File: config.mk
export PLATFORM = asap7
export DESIGN_NAME = key_event_gen
export DESIGN_NICKNAME = d
export VERILOG_FILES = /design/src/rtl/key_event_gen.sv
export SDC_FILE = /design/constraint.sdc
export NUM_CORES = 1
export LEC_CHECK = 0
export ABC_AREA = 1
export BUFFER_PORTS_ARGS = -buffer_cell BUFx2_ASAP7_75t_R
export CAP_MARGIN = 5
export CORE_MARGIN = 1
export CORE_UTILIZATION = 55
export CORNER = BC
export DETAILED_ROUTE_END_ITERATION = 16
export PLACE_DENSITY = 0.8
export SETUP_SLACK_MARGIN = 40.0
export SLEW_MARGIN = 30
export SYNTH_ARGS = -nofsm -noshare
export SYNTH_HDL_FRONTEND = slang
export SYNTH_SLANG_ARGS = --single-unit
File: constraint.sdc
# times in ps, capacitances in fF
create_clock -name clk -period 760 [get_ports clk]
set_clock_uncertainty 5 [all_clocks]
set_input_delay 76 -clock clk [delete_from_list [all_inputs] [get_ports clk]]
set_output_delay 76 -clock clk [all_outputs]
set_load 3 [all_outputs]
File: src/rtl/key_event_gen.sv
// key_event_gen: debounced per-key level plus press, release and auto-repeat pulses.
// Raw active-low buttons are synchronised and sampled on a shared slow tick.
//
// Ports:
//   clk           system clock
//   rst_n         asynchronous active-low reset
//   i_key_n       raw buttons, asynchronous, 0 = pressed
//   o_key_level   debounced state, 1 = pressed
//   o_key_press   1-clk pulse on accepted press
//   o_key_release 1-clk pulse on accepted release
//   o_key_repeat  1-clk pulse per auto-repeat while held
//   o_tick        1-clk sample strobe
module key_event_gen #(
    parameter int F_CLK          = 50_000_000,
    parameter int TICK_HZ        = 1000,
    parameter int NUM_KEYS       = 6,
    parameter int DEBOUNCE_TICKS = 20,
    parameter int HOLD_TICKS     = 500,
    parameter int REPEAT_TICKS   = 100
) (
    input  logic                clk,
    input  logic                rst_n,
    input  logic [NUM_KEYS-1:0] i_key_n,
    output logic [NUM_KEYS-1:0] o_key_level,
    output logic [NUM_KEYS-1:0] o_key_press,
    output logic [NUM_KEYS-1:0] o_key_release,
    output logic [NUM_KEYS-1:0] o_key_repeat,
    output logic                o_tick
);

    localparam int DIV = F_CLK / TICK_HZ;
    localparam int TW  = $clog2(DIV);
    localparam int M1  = (DEBOUNCE_TICKS > HOLD_TICKS) ?
                         DEBOUNCE_TICKS : HOLD_TICKS;
    localparam int MAXT = (M1 > REPEAT_TICKS) ? M1 : REPEAT_TICKS;
    localparam int CW   = $clog2(MAXT + 1);

    localparam logic [TW-1:0] TICK_LAST = TW'(DIV - 1);
    localparam logic [CW-1:0] DB_C      = CW'(DEBOUNCE_TICKS);
    localparam logic [CW-1:0] HOLD_C    = CW'(HOLD_TICKS);
    localparam logic [CW-1:0] REP_C     = CW'(REPEAT_TICKS);
    localparam logic [CW-1:0] ONE_C     = CW'(1);

    localparam logic [2:0] S_IDLE     = 3'd0;
    localparam logic [2:0] S_PRESS_DB = 3'd1;
    localparam logic [2:0] S_HELD     = 3'd2;
    localparam logic [2:0] S_REPEAT   = 3'd3;
    localparam logic [2:0] S_REL_DB   = 3'd4;

    logic [NUM_KEYS-1:0] r_sync1;
    logic [NUM_KEYS-1:0] r_sync2;
    logic [TW-1:0]       r_tick_cnt;
    logic                w_tick;

    // Synchronisers preset to "released" so reset never looks like a press.
    always_ff @(posedge clk or negedge rst_n) begin
        if (!rst_n) begin
            r_sync1 <= '1;
            r_sync2 <= '1;
        end else begin
            r_sync1 <= i_key_n;
            r_sync2 <= r_sync1;
        end
    end

    always_ff @(posedge clk or negedge rst_n) begin
        if (!rst_n) begin
            r_tick_cnt <= '0;
        end else if (w_tick) begin
            r_tick_cnt <= '0;
        end else begin
            r_tick_cnt <= r_tick_cnt + TW'(1);
        end
    end

    assign w_tick = (r_tick_cnt == TICK_LAST);
    assign o_tick = w_tick;

    for (genvar g = 0; g < NUM_KEYS; g++) begin : gen_key
        logic [2:0]    r_state;
        logic [CW-1:0] r_cnt;
        logic          r_press;
        logic          r_rel;
        logic          r_rep;
        logic          w_p;
        logic [CW-1:0] w_inc;

        assign w_p   = ~r_sync2[g];
        assign w_inc = r_cnt + ONE_C;

        // Pulses default low every clk, so a pulse set on a tick edge
        // lasts exactly one clk.
        always_ff @(posedge clk or negedge rst_n) begin
            if (!rst_n) begin
                r_state <= S_IDLE;
                r_cnt   <= '0;
                r_press <= 1'b0;
                r_rel   <= 1'b0;
                r_rep   <= 1'b0;
            end else begin
                r_press <= 1'b0;
                r_rel   <= 1'b0;
                r_rep   <= 1'b0;
                if (w_tick) begin
                    case (r_state)
                        S_IDLE: begin
                            if (w_p) begin
                                if (DEBOUNCE_TICKS == 1) begin
                                    r_state <= S_HELD;
                                    r_press <= 1'b1;
                                    r_cnt   <= '0;
                                end else begin
                                    r_state <= S_PRESS_DB;
                                    r_cnt   <= ONE_C;
                                end
                            end
                        end
                        S_PRESS_DB: begin
                            if (!w_p) begin
                                r_state <= S_IDLE;
                                r_cnt   <= '0;
                            end else if (w_inc == DB_C) begin
                                r_state <= S_HELD;
                                r_press <= 1'b1;
                                r_cnt   <= '0;
                            end else begin
                                r_cnt <= w_inc;
                            end
                        end
                        S_HELD, S_REPEAT: begin
                            if (!w_p) begin
                                if (DEBOUNCE_TICKS == 1) begin
                                    r_state <= S_IDLE;
                                    r_rel   <= 1'b1;
                                    r_cnt   <= '0;
                                end else begin
                                    r_state <= S_REL_DB;
                                    r_cnt   <= ONE_C;
                                end
                            end else if (w_inc == ((r_state == S_HELD) ?
                                                   HOLD_C : REP_C)) begin
                                r_state <= S_REPEAT;
                                r_rep   <= 1'b1;
                                r_cnt   <= '0;
                            end else begin
                                r_cnt <= w_inc;
                            end
                        end
                        S_REL_DB: begin
                            // A bounce back to pressed restarts the hold delay.
                            if (w_p) begin
                                r_state <= S_HELD;
                                r_cnt   <= '0;
                            end else if (w_inc == DB_C) begin
                                r_state <= S_IDLE;
                                r_rel   <= 1'b1;
                                r_cnt   <= '0;
                            end else begin
                                r_cnt <= w_inc;
                            end
                        end
                        default: begin
                            r_state <= S_IDLE;
                            r_cnt   <= '0;
                        end
                    endcase
                end
            end
        end

        assign o_key_level[g]   = (r_state == S_HELD) ||
                                  (r_state == S_REPEAT) ||
                                  (r_state == S_REL_DB);
        assign o_key_press[g]   = r_press;
        assign o_key_release[g] = r_rel;
        assign o_key_repeat[g]  = r_rep;
    end

endmodule

==> results of run 1 <==
## per-stage QoR
stage               utilization (%)  power [uW]
CTS                           62.49       424.6
global route                  62.49       434.2
finish                        62.49       421.0
detailed placement            59.96       152.4
global placement              59.96       152.4
floorplan                         -       146.3
## flip-flops by register name, indices dropped and copies added, names as in the netlist
signal / flops
gen_key.r_rep: 6
r_sync2: 6
r_sync1: 6
gen_key.r_press: 6
gen_key.r_rel: 6
gen_key.r_cnt: 54
gen_key.r_state: 18
r_tick_cnt: 16
## final cells by class
| type | instances | area (sq um) |
|---|---|---|
| Fill cell | 1117 | 77.10 |
| Tie cell | 118 | 5.161 |
| Multi-Input combinational cell | 580 | 61.59 |
| Clock buffer | 26 | 4.753 |
| Clock inverter | 6 | 0.4520 |
| Timing Repair Buffer | 33 | 2.435 |
| Inverter | 140 | 6.240 |
| Sequential cell | 118 | 44.73 |
| Tap cell | 106 | 3.091 |
## synth_stat cells (2+ instances only)
cell	number	area share [%]
AND3x1_ASAP7_75t_R	65	5.0
INVx2_ASAP7_75t_R	3	0.15
INVx1_ASAP7_75t_R	135	5.2
AND4x2_ASAP7_75t_R	2	0.20
AND2x2_ASAP7_75t_R	41	3.1
OAI22x1_ASAP7_75t_R	8	1.0
AOI21x1_ASAP7_75t_R	19	1.9
OR4x1_ASAP7_75t_R	5	0.45
NOR2x1_ASAP7_75t_R	118	9.0
AO221x1_ASAP7_75t_R	2	0.25
OAI21x1_ASAP7_75t_R	50	5.1
NOR3x1_ASAP7_75t_R	4	0.56
BUFx2_ASAP7_75t_R	22	1.4
AND4x1_ASAP7_75t_R	10	0.89
XOR2x2_ASAP7_75t_R	40	5.6
NAND2x2_ASAP7_75t_R	9	1.1
OA21x2_ASAP7_75t_R	14	1.2
AO22x1_ASAP7_75t_R	4	0.46
DFFASRHQNx1_ASAP7_75t_R	118	39
OR5x1_ASAP7_75t_R	3	0.31
NOR2x2_ASAP7_75t_R	14	1.8
AO21x1_ASAP7_75t_R	37	2.8
XNOR2x2_ASAP7_75t_R	4	0.56
NAND2x1_ASAP7_75t_R	94	7.2
NAND3x1_ASAP7_75t_R	25	3.5
AND5x1_ASAP7_75t_R	5	0.51
## how the worst max path moves through the flow
stage                  end  slack, ps  cells past startpoint
floorplan           o_tick        506                      7
global placement    o_tick        464                      6
detailed placement  o_tick        461                      6
CTS                 o_tick        395                      6
global route        o_tick        384                      6
finish              o_tick        396                      6
## cell families after synthesis
kind of cell    Yosys count
compound gates          136
xor+xnor                 46
buf+inv                 164
flops                   118
other cells               1
simple gates            398
## power by group
group	total (uW)	leakage, uW	switching, uW	internal, uW
clock	271	0.00471	97.5	174
sequential	136	0.0121	1.00	135
combinational	13.3	0.0500	11.7	1.47
## critical path, cell delays in order, from the launching register on
cell and delay [ps]:
DFFASRHQNx1_ASAP7_75t_R 45, NOR2x1_ASAP7_75t_R 18, AND3x1_ASAP7_75t_R 21, AND3x1_ASAP7_75t_R 23
NAND2x2_ASAP7_75t_R 24, INVx1_ASAP7_75t_R 55, BUFx2_ASAP7_75t_R 30
## layer usage
layer  wire (microns)  track usage (%)  vias to the layer above
M6                  0                0                        0
M5                 37            2.237                        0
M4                149            2.245                       34
M3                893            17.19                      340
M1                  -                -                     2910
M7                  0                0                        -
M2                665            20.36                     4033
==> results.cfg, run 1 <==
[outcome]
outcome = finished, final reports clean

[global_route]
grtUsageTotal_pct = 8.558
first_pass_grt_wire_length_microns = 3034
grt.overflow.total = 0
first_global_vias = 6783
largest_net_degree_at_the_start_of_global_routing = 63

[synthesis]
async_flop_share_pct = 100.0
synth.distinct_cells = 38
post_synthesis_adder_cell_area_fraction_pct = 0
synth-seq-cells = 118
synthFlopType = DFFASRHQNx1_ASAP7_75t_R
synthSimpleGateAreaFrac_pct = 34.23
synth_xor_xnor_area_share_pct = 6.474
synthesis.area_sq_um = 114.4
synth_compound_area_share_pct = 13.13
syn_avg_cell_area_sq_um = 0.1326
fraction_of_the_yosys_area_taken_by_sequential_cells_pct = 39.10
synth_comb_area_leader = simple AND/OR/NAND/NOR gates
synthCells = 863
yosysWarningCount = 1

[clock_tree]
cts_root_buffer = BUFx4_ASAP7_75t_R
clock_path_buffers = 2
cts_hold_buffers = 0
cts_repair_resize_count = 0
clkSinkCount = 118
clkLatencyLatePin_ps = 62
cts_tree = done
cts.reportedPaths.clkPinSlew_ps = 12
numCtsBuffers = 17
htreeDepth = 4
post-cts-setup-buffers = 0

[sta]
final_hold_viol_count = 0
finalSetupViolations = 0
worst_slack_ps = 395.7
max_freq_mhz = 2745
max_slew.worst_pin.slew_ps = 177.1
slew_headroom_pct = 44.64
totalNegativeSetupSlack_ps = 0
min_period_over_period_pct = 47.93
time_the_worst_path_needs_with_i_o_delays_and_setup_ps = 364.3
grt_setup_unrepaired = false
worst_hold_slack_ps = 7.317
final-max-slew-violation-count = 0

[die]
row_cnt = 53
chipHeight_microns = 16.42
core-area_sq_um = 205.5
initial_utilization_pct = 55.66
boundaryPins = 33
floorplan_die_area_sq_um = 269.7
floorplan.die.width_microns = 16.42

[placed_design]
place_area_sq_um = 123.2
dp_worst_setup_slack_ps = 460.9
dp_hpwl_microns = 1305
routabilityCongestion = 0.5822
post-place-cells = 1095
input_output_buffers = 32

[critical_path]
reg2reg_depth = 9
worst_r2r_endpoint = gen_key[5].r_cnt[1]$_DFFE_PN0P_
setup.reg_to_reg.worst_slack_ps = 480
setup.worst_path.start = r_tick_cnt[9]$_DFF_PN0_
end_kind = output pin
required_ps = 679
worst-setup-path-type = reg -> out
worst_setup_path_start_kind = register
timing.rr.start = r_tick_cnt[0]$_DFF_PN0_
critical_path_arrival_ps = 283
crit_fanout = 14

[finish]
final-instance-count-excl-fill = 1127
mostFrequentLayoutCells = 135 x INVx1_ASAP7_75t_R, 118 x NOR2x1_ASAP7_75t_R, 118 x DFFASRHQNx1_ASAP7_75t_R, 118 x TIEHIx1_ASAP7_75t_R, 94 x NAND2x1_ASAP7_75t_R
final_nets = 1016
layout_area_overhead_pct = 12.27
most_common_cell_after_layout_fill_and_taps_aside = INVx1_ASAP7_75t_R
antenna_cells = 0
final_layout_size_suffix_gt1_share_pct = 19.29
stdcell_area_sq_um = 128.5

[min_path]
min_path_type = in -> reg
hold-path-endpoint = r_sync1[1]$_DFF_PN1_
min-delay-start = i_key_n[1]
worst_hold_path.num_cells = 1

[detailed_routing]
remaining_routing_drc_violations = 0
final_routed_wirelength_across_all_metal_layers_microns = 1745
drt.antenna.violating_nets = 0
routedWlPerCell_microns = 1.548
drt-initial-drc-count = 159
drt_pre_antenna_iters = 6
post_drt_via_cell_ratio = 6.492
via_count = 7317

[pwr]
power-per-cell-area_mw_per_mm2 = 3278
vdd_ir_drop_max_v = 0.001491
power.static_leakage_uw = 0.06678

[job]
timing.max_cap.violations = 0
Power figures use the tool's default switching activity.
==> run 2: changes to the inputs <==
ABC_AREA = 0   (was 1)
PLACE_DENSITY = 0.83   (was 0.8)
clock period = 330 ps   (was 760 ps; I/O delays follow)
==> results.cfg, run 2 <==
[synthesis]
yosysWarningCount = 1
synth.distinct_cells = 37
synthTopCellsByArea = DFFASRHQNx1_ASAP7_75t_R 40%, AND3x1_ASAP7_75t_R 4.5%, INVx1_ASAP7_75t_R 3.8%
fraction_of_synthesized_cell_area_taken_by_the_top_area_cell_type_pct = 40.03
synthFlopType = DFFASRHQNx1_ASAP7_75t_R
synthCells = 831
synth_area_leader_cell = DFFASRHQNx1_ASAP7_75t_R
synth.cells.most_frequent = 118 x DFFASRHQNx1_ASAP7_75t_R, 96 x INVx1_ASAP7_75t_R, 57 x AND3x1_ASAP7_75t_R
syn_avg_cell_area_sq_um = 0.1345
synthesis.area_sq_um = 111.7
synth_most_common_cell = DFFASRHQNx1_ASAP7_75t_R
async_flop_share_pct = 100.0
synth-seq-cells = 118
fraction_of_the_yosys_area_taken_by_sequential_cells_pct = 40.03

[critical_path]
end_kind = register
crit_fanout = 9
required_ps = 383
worst_r2r_endpoint = gen_key[1].r_cnt[4]$_DFFE_PN0P_
setup.reg_to_reg.worst_slack_ps = 44
timing.rr.start = gen_key[1].r_cnt[0]$_DFFE_PN0P_
critical_path_arrival_ps = 339
worst_setup_path_start_kind = register
worst-setup-path-type = reg -> reg
reg2reg_depth = 6

[finish]
biggestRegsByFlops = gen_key.r_cnt (54), gen_key.r_state (18), r_tick_cnt (16)
largest_register_ffs = 54
stdcell_area_sq_um = 126.1
multi_input_area_sq_um = 57.30
antenna_cells = 0
final_nets = 989
layout.core_utilization_pct = 63.23
layout_area_overhead_pct = 12.84
sequential_standard_cell_area_sq_um = 44.73
mostFrequentLayoutCells = 118 x DFFASRHQNx1_ASAP7_75t_R, 118 x TIEHIx1_ASAP7_75t_R, 95 x INVx1_ASAP7_75t_R
fillers = 1039
largest_register = gen_key.r_cnt
final_layout_size_suffix_gt1_share_pct = 27.67

[detailed_routing]
drt_pre_antenna_iters = 4
drt-initial-drc-count = 185
final_routed_wirelength_across_all_metal_layers_microns = 2045
via_count = 8118
post_drt_via_cell_ratio = 7.393
remaining_routing_drc_violations = 0
drt.antenna.violating_nets = 0
routedWlPerCell_microns = 1.862

[die]
boundaryPins = 33
floorplan.die.width_microns = 16.25
chipHeight_microns = 16.25
floorplan_die_area_sq_um = 264.2
row_cnt = 52
core-area_sq_um = 199.4
initial_utilization_pct = 56.04

[sta]
final-max-slew-violation-count = 0
finalSetupViolations = 0
grt_setup_unrepaired = true
max_slew.worst_pin.slew_ps = 152.5
slew_headroom_pct = 52.35
max_freq_mhz = 3495
final_hold_viol_count = 0
worst_slack_ps = 43.89
time_the_worst_path_needs_with_i_o_delays_and_setup_ps = 286.1
min_period_over_period_pct = 86.70
totalNegativeSetupSlack_ps = 0

[clock_tree]
numCtsBuffers = 17
cts.reportedPaths.clkPinSlew_ps = 11
clkSinkCount = 118
clkLatencyLatePin_ps = 64
cts_tree = done
htreeDepth = 4
clock_path_buffers = 2
cts_root_buffer = BUFx4_ASAP7_75t_R

[outcome]
outcome = finished, final reports clean

[global_route]
first_global_vias = 7222
grtUsageTotal_pct = 9.603
first_pass_grt_wire_length_microns = 3349
grt.overflow.total = 0
largest_net_degree_at_the_start_of_global_routing = 57

[placed_design]
dp_hpwl_microns = 1417
dp_worst_setup_slack_ps = 38.10
routabilityCongestion = 0.5861
place_area_sq_um = 118.1
input_output_buffers = 32

[pwr]
power-per-cell-area_mw_per_mm2 = 7762
comb_power_share_pct = 4.4
relative_contribution_of_the_clock_network_to_total_power_pct = 63.4
power.static_leakage_uw = 0.06754
pwr-share-seq_pct = 32.2
switching_share_pct = 29.77
switching_pwr_uw = 291.3
cellInternalPower_uw = 687.3
p_total_uw = 978.6
vdd_ir_drop_max_v = 0.004578

[min_path]
min_path_type = in -> async

[job]
timing.max_cap.violations = 0
==> run 2: what timing repair did <==
item                                   4_1_cts  5_1_grt
hold buffers                                25        0
setup buffers                                2        9
pin swaps                                    3        3
setup endpoints to repair                    7       15
gates resized for setup                      6        4
endpoints found under the hold margin       48        0
==> run 2: critical path, stage by stage, from the launching register on <==
cell	delay, ps
DFFASRHQNx1_ASAP7_75t_R	57
OR4x1_ASAP7_75t_R	44
XOR2x2_ASAP7_75t_R	35
AND4x1_ASAP7_75t_R	26
AOI211x1_ASAP7_75t_R	16
OR4x1_ASAP7_75t_R	51
OA211x2_ASAP7_75t_R	41
==> run 2: through the flow <==
stage	hold WS (ps)	cells
after floorplan	2.208	948
after global placement	25.90	1030
after detailed placement	26.29	1030
after CTS	3.301	1089
after global routing	2.395	1098
final	1.569	1098
==> run 2: cell type report <==
| type | count | area share [%] |
|---|---|---|
| multi-input cells | 547 | 45.44 |
| inverters | 96 | 3.376 |
| well taps | 104 | 2.405 |
| flip-flops and latches | 118 | 35.48 |
| tie cells | 118 | 4.093 |
| repair buffers | 83 | 5.157 |
| clock inverters | 12 | 0.8673 |
| clock buffers | 20 | 3.180 |
==> run 2: power groups by stage <==
stage	clock [uW]	sequential [uW]	combinational (uW)
after floorplan	0	320	21.4
after global placement	0	322	36.2
after CTS	625	315	42.7
after detailed placement	0	322	36.3
after global routing	645	315	46.6
final	620	315	43.4
==> run 2: cells by family after synthesis <==
logic type / Yosys count / share of synthesized area (%)
AOI/OAI and AO/OA: 178 / 18.36
other: 1 / 0.03914
DFF: 118 / 40.03
and+or+nand+nor: 343 / 29.08
buffers and inverters: 165 / 8.729
xor gates and xnor gates: 26 / 3.758
==> run 2: worst max-delay path by stage <==
| stage | startpoint | endpoint | cells after the start |
|---|---|---|---|
| after floorplan | r_tick_cnt[0]$_DFF_PN0_ | gen_key[1].r_state[2]$_DFFE_PN0P_ | 7 |
| final | gen_key[1].r_cnt[0]$_DFFE_PN0P_ | gen_key[1].r_cnt[4]$_DFFE_PN0P_ | 6 |
| after global placement | gen_key[3].r_cnt[0]$_DFFE_PN0P_ | gen_key[3].r_cnt[7]$_DFFE_PN0P_ | 6 |
| after global routing | r_tick_cnt[13]$_DFF_PN0_ | o_tick | 6 |
| after detailed placement | gen_key[3].r_cnt[0]$_DFFE_PN0P_ | gen_key[3].r_cnt[7]$_DFFE_PN0P_ | 6 |
| after CTS | r_tick_cnt[10]$_DFF_PN0_ | o_tick | 6 |
==> run 2: routing by layer <==
layer  up-vias  part of all wire, %  routed length [microns]  global-route usage, %
M6           0                    0                        0                      0
M4          35                   10                      204                  2.336
M1        3084                    -                        -                      -
M7           -                    0                        0                      0
M2        4470                   36                      732                  22.15
M5           0                  1.9                       38                  2.286
M3         529                   52                     1069                  20.03
